[src/rtl/demux_reg_n_pkg.sv]
// Shared defaults and types for the registered demultiplexer.
package demux_pkg;

    // Default data width and channel count.
    localparam int unsigned W_DEFAULT    = 8;
    localparam int unsigned N_DEFAULT    = 8;

    // Dropped-transfer counter width and saturation value.
    localparam int unsigned ERRO_CNT_W   = 8;
    localparam int unsigned ERRO_CNT_MAX = 255;

    // Holding-slot occupancy.
    typedef enum logic {
        SLOT_EMPTY = 1'b0,
        SLOT_FULL  = 1'b1
    } slot_state_t;

endpackage

[src/rtl/demux_reg_n_slot.sv]
// One-entry holding register with valid/ready handshake for a single channel.
module demux_slot
    import demux_pkg::*;
#(
    parameter int unsigned W = W_DEFAULT
) (
    input  logic         clk,
    input  logic         reset,
    input  logic         load,
    input  logic [W-1:0] d,
    output logic [W-1:0] q,
    output logic         valid,
    input  logic         ready,
    output logic         free
);

    slot_state_t state;

    // Occupancy FSM and data register; a load in the same cycle as a drain keeps the slot full.
    always_ff @(posedge clk) begin
        if (reset) begin
            state <= SLOT_EMPTY;
            q     <= '0;
        end else begin
            if (load) begin
                state <= SLOT_FULL;
                q     <= d;
            end else if (state == SLOT_FULL && ready) begin
                state <= SLOT_EMPTY;
            end
        end
    end

    assign valid = (state == SLOT_FULL);
    assign free  = !valid || ready;

endmodule

[src/rtl/demux_reg_n.sv]
// Registered N-way demultiplexer with per-channel holding slots, broadcast and
// out-of-range drop reporting.
module demux_reg_n
    import demux_pkg::*;
#(
    parameter int unsigned W  = W_DEFAULT,
    parameter int unsigned N  = N_DEFAULT,
    parameter int unsigned AW = $clog2(N)
) (
    input  logic                  clk,
    input  logic                  reset,
    input  logic                  in_valid,
    output logic                  in_ready,
    input  logic [W-1:0]          dados,
    input  logic [AW-1:0]         endereco,
    input  logic                  difusao,
    output logic [N*W-1:0]        out_dados,
    output logic [N-1:0]          out_valid,
    input  logic [N-1:0]          out_ready,
    output logic                  erro,
    output logic [ERRO_CNT_W-1:0] erro_cnt
);

    logic [N-1:0] sel;
    logic [N-1:0] free;
    logic [N-1:0] load;
    logic         in_range;
    logic         accept;

    assign in_range = ({1'b0, endereco} < (AW+1)'(N));

    // One-hot decode of the destination; all zero when the address is out of range.
    always_comb begin
        sel = '0;
        for (int unsigned i = 0; i < N; i++) begin
            sel[i] = (endereco == AW'(i));
        end
    end

    // Input readiness: broadcast needs every slot free, unicast only its own; bad addresses are swallowed.
    always_comb begin
        in_ready = 1'b1;
        if (difusao) begin
            in_ready = &free;
        end else if (in_range) begin
            in_ready = |(sel & free);
        end
    end

    assign accept = in_valid && in_ready;

    // Per-slot load strobes.
    always_comb begin
        load = '0;
        for (int unsigned i = 0; i < N; i++) begin
            load[i] = accept && (difusao || sel[i]);
        end
    end

    for (genvar g = 0; g < N; g++) begin : g_slot
        demux_slot #(
            .W(W)
        ) u_slot (
            .clk   (clk),
            .reset (reset),
            .load  (load[g]),
            .d     (dados),
            .q     (out_dados[g*W +: W]),
            .valid (out_valid[g]),
            .ready (out_ready[g]),
            .free  (free[g])
        );
    end

    // Drop pulse and saturating drop counter for accepted out-of-range unicasts.
    always_ff @(posedge clk) begin
        if (reset) begin
            erro     <= 1'b0;
            erro_cnt <= '0;
        end else begin
            erro <= accept && !difusao && !in_range;
            if (accept && !difusao && !in_range &&
                erro_cnt != ERRO_CNT_W'(ERRO_CNT_MAX)) begin
                erro_cnt <= erro_cnt + 1'b1;
            end
        end
    end

endmodule
[config.mk]
export PLATFORM = asap7
export DESIGN_NAME = demux_reg_n
export DESIGN_NICKNAME = d
export VERILOG_FILES = /design/src/rtl/demux_reg_n_pkg.sv /design/src/rtl/demux_reg_n_slot.sv /design/src/rtl/demux_reg_n.sv
export SDC_FILE = /design/constraint.sdc
export NUM_CORES = 1
export LEC_CHECK = 0
export ABC_AREA = 1
export BUFFER_PORTS_ARGS = -buffer_cell BUFx2_ASAP7_75t_R
export CORE_MARGIN = 1
export CORE_UTILIZATION = 56
export CORNER = WC
export CTS_CLUSTER_SIZE = 8
export DETAILED_ROUTE_END_ITERATION = 16
export PLACE_DENSITY = 0.82
export SETUP_SLACK_MARGIN = 10.0
export SYNTH_ARGS = -nofsm -noshare
export SYNTH_HDL_FRONTEND = slang
export SYNTH_SLANG_ARGS = --single-unit
[constraint.sdc]
# times in ps, capacitances in fF
create_clock -name clk -period 450 [get_ports clk]
set_clock_uncertainty 15 [all_clocks]
set_input_delay 22.5 -clock clk [delete_from_list [all_inputs] [get_ports clk]]
set_output_delay 22.5 -clock clk [all_outputs]
set_load 1 [all_outputs]
# [Word-level counts from Yosys, hierarchy flattened]
# Cells that the tools add are included.
# Widths: inputs -> output; s select.
[word_totals] regBits=72 latchBits=0 mem_bits_rw=0 rom_bits=0 inputBits=23 output_inout_bits=82 word_cells=93 n_memories=0
[op_classes] addsub=0 n_mul=0 div_mod_pow=0 n_lt_le_gt_ge=0 n_eq_ne=7 n_shift=0 n_mux=17 bitwise_logic=1 reduce_logical=52
[op_table] op="$logic_and 1x1->1" count=17
[op_table] op="$mux 1" count=17
[op_table] op="$logic_or 1x1->1" count=16
[op_table] op="$reduce_bool 2->1" count=8
[op_table] op="$eq 3x3->1 const B" count=4
[op_table] op="$and 8x8->8" count=1
[op_table] op="$logic_not 1->1" count=8
[op_table] op="$reduce_and 8->1" count=1
[op_table] op="$reduce_or 8->1" count=1
[op_table] op="$eq 3x2->1 const B" count=2
[op_table] op="$eq 3x1->1 const B" count=1
[op_table] op="$logic_not 3->1" count=1

# [Depth between registers and ports, before layout]
# Gate-level depths: netlist of run 1.
[logic_depth] ltp_word=8 ltp_mapped=13 mapped_depth_nobuf=10

# [By module]
# Synthesis of run 1 repeated with hierarchy kept, for this count alone.
[hier_totals] cells_unflattened=442 area_unflattened_um2=67.199
[by_module_without_submodules] module="demux_slot" instances=8 cells_each=48 area_per_inst_um2=7.654 seq_area_each_um2=2.624
[by_module_without_submodules] module="demux_reg_n" instances=1 cells_each=58 area_per_inst_um2=5.963 seq_area_each_um2=0.000

# [Worst setup path after synthesis of run 1]
# No wires, ideal clock.
[synth_path] path_type="register -> register" startpoint="reg g_slot[5].u_slot.state" endpoint="reg g_slot[7].u_slot.q[0]" setup_ps=29.9 arrival_time_ps=360.9 required_ps=405.1 slack_ps=44.2 path_stages_with_launch=11 n_path_buf=2 period_less_slack_ps=405.8 cell_sequence="DFFHQNx1 > NOR2x1 > INVx1 > AND3x1 > NAND3x1 > INVx1 > OAI21x1 > BUFx10 > BUFx12f > OAI21x1 > AOI21x1"
[synth_between] elab_chain_cells=7 word_cells_on_any_way=8 classes_between="1 x mux; 1 x bitwise; 6 x reduce/logical"
[synth_lines] element="from (decl)" line_no="demux_reg_n_slot.sv:17" rtl="slot_state_t state;"
[synth_lines] element="from (signal assigned)" line_no="demux_reg_n_slot.sv:22" rtl="state <= SLOT_EMPTY;"
[synth_lines] element="from (signal assigned)" line_no="demux_reg_n_slot.sv:26" rtl="state <= SLOT_FULL;"
[synth_lines] element="from (signal assigned)" line_no="demux_reg_n_slot.sv:29" rtl="state <= SLOT_EMPTY;"
[synth_lines] element="$logic_not 1->1 *" line_no="demux_reg_n_slot.sv:35" rtl="assign free = !valid || ready;"
[synth_lines] element="$logic_or 1x1->1 *" line_no="demux_reg_n_slot.sv:35"
[synth_lines] element="$and 8x8->8" line_no="demux_reg_n.sv:46" rtl="in_ready = |(sel & free);"
[synth_lines] element="$reduce_or 8->1" line_no="demux_reg_n.sv:46"
[synth_lines] element="$mux 1 *" line_no="demux_reg_n.sv:43" rtl="if (difusao) begin"
[synth_lines] element="$logic_and 1x1->1 *" line_no="demux_reg_n.sv:50" rtl="assign accept = in_valid && in_ready;"
[synth_lines] element="$logic_and 1x1->1 *" line_no="demux_reg_n.sv:56" rtl="load[i] = accept && (difusao || sel[i]);"
[synth_lines] element="to (signal assigned)" line_no="demux_reg_n_slot.sv:23" rtl="q <= '0;"
[synth_lines] element="to (signal assigned)" line_no="demux_reg_n_slot.sv:27" rtl="q <= d;"
[synth_lines] element="to (decl)" line_no="demux_reg_n_slot.sv:11" rtl="output logic [W-1:0] q,"
# Mark *: on every way between the ends. The rest lies on a longest branch, timed or not.
# A chain may end at the register's enable or synchronous reset.

# [Worst setup path after layout of run 1]
[layout_path] startpoint="reg g_slot[4].u_slot.state" endpoint="reg g_slot[7].u_slot.q[7]"
[layout_between] elab_chain_cells=7 word_cells_on_any_way=8 classes_between="1 x mux; 1 x bitwise; 6 x reduce/logical"
[layout_lines] element="from (decl)" line_no="demux_reg_n_slot.sv:17"
[layout_lines] element="from (signal assigned)" line_no="demux_reg_n_slot.sv:22"
[layout_lines] element="from (signal assigned)" line_no="demux_reg_n_slot.sv:26"
[layout_lines] element="from (signal assigned)" line_no="demux_reg_n_slot.sv:29"
[layout_lines] element="$logic_not 1->1 *" line_no="demux_reg_n_slot.sv:35"
[layout_lines] element="$logic_or 1x1->1 *" line_no="demux_reg_n_slot.sv:35"
[layout_lines] element="$and 8x8->8" line_no="demux_reg_n.sv:46"
[layout_lines] element="$reduce_or 8->1" line_no="demux_reg_n.sv:46"
[layout_lines] element="$mux 1 *" line_no="demux_reg_n.sv:43"
[layout_lines] element="$logic_and 1x1->1 *" line_no="demux_reg_n.sv:50"
[layout_lines] element="$logic_and 1x1->1 *" line_no="demux_reg_n.sv:56"
# Marked as above.

==> flow_summary.yaml, run 1 <==
outcome:
  status: "finished, final reports clean"
setup_path:
  crit_fanout: 13
  path_class: "flop to flop"
  worstReg2RegStart: "g_slot[4].u_slot.valid"
  arrival_ps: 492
  reg2reg_to: "g_slot[7].u_slot.q[7]"
  r2r.worst_path.cells: 10
  cp-start-kind: "flop"
  worstPathRequired_ps: 501
  cp-end-kind: "flop"
  r2r_slack_ps: 9
sta:
  fin_ws_ps: 9.29
  final-max-slew-violation-count: 0
  finalHoldViolations: 0
  rsz0062_at_grt: "true"
  period_share_pct: 97.9
  fmax_ghz: 2.27
  worst_pin_slew_ps: 189
  fin_setup_tns_ps: 0
  period_needed_ps: 441
  setup_viol: 0
  slew_headroom_pct: 40.8
logic_synthesis:
  ys_types: 25
  synth_fa_ha_area_share_pct: 0
  ys_seq_area_share_pct: 31.6
  ys_top_cells_by_area: "DFFHQNx1 (32%), NAND3x1 (16%), AOI21x1 (13%), OAI21x1 (12%), BUFx12f (6.7%)"
  yosysWarnings: 1
  synthCells: 491
  synth-compound-area-share_pct: 25.5
  syn_area_um2: 66.5
  yosys_register_bits: 72
  post-synth-top-area-cell: "DFFHQNx1"
  synthSimpleGateAreaFrac_pct: 25.1
  synth_top_area_share_pct: 31.6
  synth_comb_area_leader: "compound AO/OA/AOI/OAI gates"
  synth_area_per_cell_um2: 0.135
  synth_xor_area_share_pct: 0
global_routing:
  track_usage_pct: 9.91
  grt_pass1_wl_mm: 2.09
  grt_pass1_vias: 4329
  grt_max_degree: 39
  grt.overflow.total: 0
final_layout:
  drive_gt1_share_pct: 33.0
  final_util_pct: 65.6
  area_growth_pct: 15.6
  final_area_um2: 76.9
  fin_nets: 630
  num-fill-cells: 595
  antenna_cells: 0
pwr:
  p_int_mw: 0.268
  power_frac_seq_pct: 42.0
  power_mw: 0.389
  max-vdd-ir-drop_uv: 2900
  switching_share_pct: 30.8
  clockPowerShare_pct: 32.4
  pwr-share-comb_pct: 25.6
  p_leak_nw: 899
  p_per_area_nw_per_um2: 5060
  p_sw_mw: 0.120
placement:
  gp_congestion: 0.520
  portBuffers: 95
  hpwl_um: 975
  preCtsSetupSlack_ps: 6.88
  dpl_cell_area_um2: 70.6
flow_run:
  cap_violations: 0
clock_tree:
  cts_buffers: 9
  root_buffer: "BUFx4"
  htree_levels: 3
  cts_tree: "built"
  clock_sinks: 72
  clk_pin_slew_ps: 37
  cts_buffer_depth: 2
  insertion_delay_ps: 92
worst_hold_path:
  hp-class: "primary input to flop"
  min-delay-start: "out_ready[3]"
  worstHoldPathCells: 5
  holdPathEnd: "g_slot[3].u_slot.valid"
floorplan:
  design.core.area_um2: 117
  fp-row-count: 40
  dieArea_um2: 166
  die_x_um: 12.9
  initial_core_util_pct: 56.7
  io_pins: 105
  die_h_um: 12.9
routing:
  wire_per_inst_um: 1.89
  via_count: 4460
  route.detailed.drc: 0
  drt_wl_total_mm: 1.31
  drtAntennaViolNets: 0
  via_per_inst: 6.45
  drt_iter0_drc: 126
  drt_first_pass_iters: 4
-- power by group through the flow --
stage          clock (mW)  sequential (mW)  combinational [mW]
3_5_place_dp            0            0.169              0.0897
3_3_place_gp            0            0.169              0.0886
2_1_floorplan           0            0.169              0.0867
6_report            0.126            0.163              0.0995
4_1_cts             0.127            0.163              0.0963
5_1_grt             0.132            0.164               0.104
-- area by class of cell --
cell class	count	area (um^2)	area share [%]
Clock inverter	2	0.146	0.190
Tap cell	80	2.33	3.03
Inverter	93	4.39	5.71
Sequential cell	72	21.0	27.3
Tie cell	9	0.394	0.512
Multi-Input combinational cell	269	34.0	44.2
Clock buffer	14	2.08	2.71
Timing Repair Buffer	153	12.6	16.4
-- what timing repair did --
action,in CTS,in global routing
gates resized for setup,14,17
endpoints found under the hold margin,72,0
cloned,2,0
hold buffers,25,0
setup endpoints to repair,70,72
setup buffers,5,6
pin swaps,2,15
-- flip-flops by register name, indices dropped and copies added (netlist names) --
register	count
g_slot.u_slot.q	64
g_slot.u_slot.valid	8
-- stage by stage --
stage               hold WS [ps]  instances
finish                      8.29        692
global route                7.16        692
CTS                         6.48        686
detailed placement          66.1        638
global placement            65.7        638
floorplan                   36.9        499
-- cell families after synthesis --
kind of cell           after synthesis
buffers and inverters              149
other                                1
DFF                                 72
AOI/OAI and AO/OA                  145
and+or+nand+nor                    124
-- worst max path at each step --
stage	start	slack, ps	end
after detailed placement	g_slot[4].u_slot.valid	7	g_slot[4].u_slot.valid
final	g_slot[4].u_slot.valid	9	g_slot[7].u_slot.q[7]
after global placement	g_slot[7].u_slot.valid	11	g_slot[0].u_slot.q[7]
after floorplan	g_slot[5].u_slot.valid	44	g_slot[7].u_slot.q[0]
after CTS	g_slot[1].u_slot.valid	11	g_slot[3].u_slot.q[3]
after global routing	g_slot[4].u_slot.valid	-4	g_slot[7].u_slot.q[7]
-- layer usage --
metal / global-route usage (%) / up-vias / wire length [um]
M7: 0 / - / 0
M6: 0 / 0 / 0
M5: 3.20 / 0 / 53
M4: 3.20 / 62 / 138
M3: 20.5 / 263 / 649
M2: 21.4 / 2366 / 466
M1: - / 1769 / -
-- cells in the final DEF (no fill, tap or decap), types with 2 or more instances in the layout --
cell type	instances
BUFx2	134
NAND2x1	18
INVx1	77
BUFx4	10
NOR2x1	17
BUFx10	4
NOR3x1	4
NAND2x2	3
INVx2	15
BUFx3	6
TIELOx1	9
NOR2x2	8
AOI21x1	74
INVx3	2
AND2x2	3
NAND3x1	66
BUFx6f	6
BUFx12f	3
OAI21x1	68
NAND3x2	2
DFFHQNx1	72
-- cell usage after synthesis, drive strengths merged --
master and instances:
AND2 3, AND3 1, AND4 1, AO21 1
AOI21 74, AOI22 1, BUF 56, DFFHQN 72
INV 93, NAND2 21, NAND3 68, NOR2 25
NOR3 4, OAI21 68, OAI22 1, OR2 1
TIELO 1
-- critical path: stages (launching register included) --
cell	delay, ps
DFFHQNx1	98
NOR2x1	41
INVx2	24
AND4x1	30
NAND3x1	38
INVx1	23
OAI21x1	23
BUFx6f	36
BUFx6f	41
OAI21x1	21
AOI21x1	21
No activity file was read; power rests on OpenSTA's default activity.
==> run 2: changes to the inputs <==
--- a/config.mk
+++ b/config.mk
@@ -7,6 +7,7 @@
 export LEC_CHECK = 0
 export ABC_AREA = 1
 export BUFFER_PORTS_ARGS = -buffer_cell BUFx2_ASAP7_75t_R
+export CORE_ASPECT_RATIO = 2
 export CORE_MARGIN = 1
 export CORE_UTILIZATION = 56
 export CORNER = WC
==> run 2 against run 1 <==
Power rose by 0.56%. Global-route usage decreased by 0.058 points. Combinational power up 7%. Critical path depth up 1. Maximum frequency is 0.41% higher. First-iteration DRC count fell by 62%. Core utilization increased by 2.8 points. Critical path type unchanged. Critical endpoint is now g_slot[2].u_slot.q[0].
==> flow_summary.yaml, run 2 (synthesized netlist as in run 1, its figures left out) <==
final_layout:
  num-fill-cells: 614
  fin_nets: 636
  antenna_cells: 0
  layout_common_cells: "BUFx2 (137), INVx1 (78), AOI21x1 (74), DFFHQNx1 (72), OAI21x1 (68)"
  area_growth_pct: 19.2
  final_util_pct: 68.4
  largest_reg_flops: 64
  largest_register: "g_slot.u_slot.q"
  final_common_cell: "BUFx2"
  fin_cells: 730
  drive_gt1_share_pct: 34.0
sta:
  period_needed_ps: 439
  rsz0062_at_grt: "true"
  fmax_ghz: 2.28
  setup_viol: 0
  final-max-slew-violation-count: 0
  finalHoldViolations: 0
  worst_pin_slew_ps: 182
  slew_headroom_pct: 43.2
  fin_ws_ps: 11.1
  period_share_pct: 97.5
clock_tree:
  root_buffer: "BUFx4"
  htree_levels: 3
  clk_pin_slew_ps: 38
  cts_tree: "built"
  cts_buffers: 9
  clock_sinks: 72
  insertion_delay_ps: 94
  cts_buffer_depth: 2
setup_path:
  path_class: "flop to flop"
  cp_cell_sequence: "NOR2x1, BUFx3, NOR2x1, NOR2x1, NAND2x1, OAI21x1, AOI21x1, BUFx6f, BUFx12f, NAND3x1, AOI21x1"
  arrival_ps: 489
  crit_fanout: 8
  cp-end-kind: "flop"
  path_delay_family: "buffers and inverters"
  r2r.worst_path.cells: 11
  critPathMaxStageDelay_ps: 89
  crit_buf_inv: 3
  reg2reg_to: "g_slot[2].u_slot.q[0]"
  crit_slowest_cell: "DFFHQNx1"
  worstReg2RegStart: "g_slot[0].u_slot.valid"
  r2r_slack_ps: 11
  worstPathRequired_ps: 500
  cp-start-kind: "flop"
  crit_top_cell: "NOR2x1"
floorplan:
  fp-row-count: 56
  initial_core_util_pct: 57.4
  dieArea_um2: 169
  die_h_um: 17.4
  io_pins: 105
  design.core.area_um2: 116
  die_x_um: 9.71
flow_run:
  cap_violations: 0
global_routing:
  grt_pass1_wl_mm: 2.13
  grt.overflow.total: 0
  grt_pass1_vias: 4398
  grt_max_degree: 36
  track_usage_pct: 9.86
routing:
  via_count: 4528
  drt_first_pass_iters: 4
  drt_wl_total_mm: 1.38
  wire_per_inst_um: 1.89
  drtAntennaViolNets: 0
  via_per_inst: 6.20
  drt_iter0_drc: 48
  route.detailed.drc: 0
pwr:
  max-vdd-ir-drop_uv: 1970
  power_mw: 0.391
  p_leak_nw: 940
  p_per_area_nw_per_um2: 4930
placement:
  hpwl_mm: 1.01
  portBuffers: 95
  gp_congestion: 0.526
  preCtsSetupSlack_ps: -3.46
  dp_cells: 665
worst_hold_path:
  min-delay-start: "out_ready[7]"
  worstHoldPathCells: 6
  holdPathEnd: "g_slot[7].u_slot.valid"
  hp-class: "primary input to flop"
outcome:
  status: "finished, final reports clean"
## run 2: worst register-to-register path: cells and delay by family (launching register included)
kind            cells  stage delay, ps
compound gates      3              82
simple gates        5             108
flops               1              89
buf+inv             3             116
## run 2: how the worst max path moves through the flow
stage                                      start                      to  depth (start not counted)
after floorplan           g_slot[5].u_slot.valid   g_slot[7].u_slot.q[0]                         10
after global placement    g_slot[5].u_slot.valid   g_slot[2].u_slot.q[3]                          9
after detailed placement  g_slot[5].u_slot.valid   g_slot[5].u_slot.q[0]                          9
after CTS                 g_slot[0].u_slot.valid  g_slot[5].u_slot.valid                         11
after global routing      g_slot[0].u_slot.valid   g_slot[2].u_slot.q[0]                         11
final                     g_slot[0].u_slot.valid   g_slot[2].u_slot.q[0]                         11
## run 2: final cells by class
class / instances / area (um^2) / area share [%]
clock buffer: 14 / 1.95 / 2.46
sequential: 72 / 21.0 / 26.5
tie: 9 / 0.394 / 0.496
tap: 112 / 3.27 / 4.12
inverter: 93 / 4.37 / 5.52
clock inverter: 2 / 0.175 / 0.221
multi-input combinational: 269 / 34.1 / 43.0
timing repair buffer: 159 / 14.0 / 17.7
## run 2: metrics by stage
step	cell area [um^2]	setup TNS, ps	hold WS (ps)
3_3_place_gp	71.4	-0.124	62.6
5_1_grt	79.3	-4.27	2.98
3_5_place_dp	71.4	-28.7	64.9
4_1_cts	76.5	0	0.381
6_report	79.3	0	3.61
2_1_floorplan	66.9	0	36.9
## run 2: power by group
part | switching, mW | total, mW | leakage [nW] | internal [mW]
registers | 0.00269 | 0.164 | 188 | 0.161
logic | 0.0653 | 0.106 | 713 | 0.0402
clock network | 0.0546 | 0.121 | 38.9 | 0.0667
total | 0.123 | 0.391 | 940 | 0.268
## run 2: repair_timing
item,4_1_cts,5_1_grt
pin swaps,3,6
setup endpoints to repair,68,72
hold buffers,25,0
gates resized for setup,14,30
gates cloned,2,3
hold endpoints to repair,72,0
setup buffers,7,12
## run 2: routing by layer
metal	global-route usage [%]	vias to the layer above	routed length, um
M1	-	1781	-
M2	17.3	2464	442
M3	24.0	209	801
M4	2.42	74	66
M5	3.38	0	65
M6	0	0	0
M7	0	-	0
==> run 3: changes to the inputs <==
--- a/config.mk
+++ b/config.mk
@@ -7,13 +7,14 @@
 export LEC_CHECK = 0
 export ABC_AREA = 1
 export BUFFER_PORTS_ARGS = -buffer_cell BUFx2_ASAP7_75t_R
+export CELL_PAD_IN_SITES_DETAIL_PLACEMENT = 1
+export CELL_PAD_IN_SITES_GLOBAL_PLACEMENT = 2
 export CORE_ASPECT_RATIO = 2
-export CORE_MARGIN = 1
-export CORE_UTILIZATION = 56
+export CORE_UTILIZATION = 36
 export CORNER = WC
 export CTS_CLUSTER_SIZE = 8
 export DETAILED_ROUTE_END_ITERATION = 16
-export PLACE_DENSITY = 0.82
+export PLACE_DENSITY_LB_ADDON = 0.1
 export SETUP_SLACK_MARGIN = 10.0
 export SYNTH_ARGS = -nofsm -noshare
 export SYNTH_HDL_FRONTEND = slang
==> run 3 against run 2 <==
Sequential cell count unchanged. Largest cell class unchanged. Register-to-register slack about the same. Non-clock buffer count unchanged. Critical endpoint is now g_slot[2].u_slot.q[6]. Global-route usage decreased by 1.7 points. Largest power group unchanged. Critical path depth fell by 1.
==> flow_summary.yaml, run 3 (synthesized netlist as in run 1, its figures left out) <==
outcome:
  status: "finished, final reports clean"
placement:
  gp_congestion: 0.521
  preCtsSetupSlack_ps: -5.57
  dpl_cell_area_um2: 72.9
  portBuffers: 95
  hpwl_mm: 1.20
sta:
  final-max-slew-violation-count: 0
  rsz0062_at_grt: "true"
  period_needed_ps: 438
  setup_viol: 0
  fin_setup_tns_ps: 0
  fin_ws_ps: 12.0
  period_share_pct: 97.3
  worst_pin_slew_ps: 188
  finalHoldViolations: 0
  slew_headroom_pct: 41.4
  fmax_ghz: 2.28
floorplan:
  io_pins: 105
  fp-row-count: 70
  die_x_um: 11.6
  initial_core_util_pct: 36.8
  die_h_um: 21.2
  dieArea_um2: 246
  design.core.area_um2: 181
setup_path:
  worstPathRequired_ps: 502
  worstReg2RegStart: "g_slot[5].u_slot.valid"
  cp-start-kind: "flop"
  cp_cell_sequence: "NOR2x1, INVx1, AND3x1, NAND3x1, INVx1, OAI21x1, BUFx6f, BUFx10, OAI21x1, AOI21x1"
  cp-end-kind: "flop"
  critPathMaxStageDelay_ps: 89
  crit_path_start: "g_slot[5].u_slot.valid"
  crit_slowest_cell: "DFFHQNx1"
  arrival_ps: 490
  crit_fanout: 16
  path_class: "flop to flop"
clock_tree:
  cts_buffers: 9
  clock_sinks: 72
  cts_tree: "built"
  cts_buffer_depth: 2
  insertion_delay_ps: 92
  root_buffer: "BUFx4"
  clk_pin_slew_ps: 34
  htree_levels: 3
final_layout:
  final_util_pct: 43.7
  final_common_cell: "BUFx2"
  largest_register: "g_slot.u_slot.q"
  largest_reg_flops: 64
  layout_common_cells: "BUFx2 (139), INVx1 (82), AOI21x1 (74), DFFHQNx1 (72), OAI21x1 (68)"
  antenna_cells: 0
  area_growth_pct: 18.8
  num-fill-cells: 1237
  drive_gt1_share_pct: 32.9
  fin_nets: 636
  final_area_um2: 79.0
routing:
  via_count: 4436
  drt_wl_total_mm: 1.61
  wire_per_inst_um: 2.13
  drtAntennaViolNets: 0
  route.detailed.drc: 0
  via_per_inst: 5.86
  drt_first_pass_iters: 3
  drt_iter0_drc: 88
worst_hold_path:
  hp-class: "primary input to flop"
  min-delay-start: "reset"
pwr:
  p_per_area_nw_per_um2: 4580
  power_mw: 0.362
  max-vdd-ir-drop_uv: 1410
  p_leak_nw: 922
flow_run:
  cap_violations: 0
global_routing:
  grt_max_degree: 36
  grt_pass1_vias: 4548
  grt_pass1_wl_mm: 2.47
  track_usage_pct: 8.11
  grt.overflow.total: 0
==> run 3: worst paths after layout <==
kind,end,slack (ps),cells after the start
setup / recovery,g_slot[2].u_slot.q[6],12,10
hold / removal,g_slot[3].u_slot.q[2],4,3
setup reg to reg,g_slot[2].u_slot.q[6],12,10
hold reg to reg,g_slot[3].u_slot.q[0],78,3
==> run 3: layer usage <==
metal	track usage [%]	share of wire [%]	vias to the layer above	wire length, um
M1	-	-	1781	-
M2	15.2	35	2425	563
M3	18.9	57	162	920
M4	1.95	4.4	68	71
M5	2.87	3.7	0	59
M6	0	0	0	0
M7	0	0	-	0
==> run 3: report_power, final <==
group	switching, mW	total, mW	internal [mW]
clock	0.0509	0.0947	0.0438
combinational	0.0652	0.104	0.0382
sequential	0.00247	0.163	0.161
==> run 3: what timing repair did <==
action                                  CTS  global route
hold buffers                             22             0
endpoints found under the setup margin   69            71
gates cloned                              3             1
setup buffers                             9             4
pin swaps                                 5             6
endpoints found under the hold margin    72             0
gates resized for setup                  15            17
==> run 3: final cells by class <==
type / count / area [um^2] / share of cell area (%)
sequential: 72 / 21.0 / 26.6
tie: 9 / 0.394 / 0.498
clock buffer: 15 / 1.49 / 1.88
inverter: 93 / 4.32 / 5.46
timing repair buffer: 159 / 13.8 / 17.5
tap: 140 / 4.08 / 5.17
multi-input combinational: 269 / 33.9 / 43.0
==> run 3: worst max-delay path, delay by kind of cell, from the launching register on <==
kind	cells	cell delay, ps
AOI/OAI and AO/OA	3	69
buffers and inverters	4	128
DFF	1	89
and+or+nand+nor	3	104
==> run 3: through the flow <==
| step | hold WS (ps) | instances |
|---|---|---|
| global route | 5.98 | 757 |
| CTS | 5.83 | 752 |
| finish | 4.03 | 757 |
| floorplan | 36.9 | 499 |
| detailed placement | 62.4 | 703 |
| global placement | 63.0 | 703 |
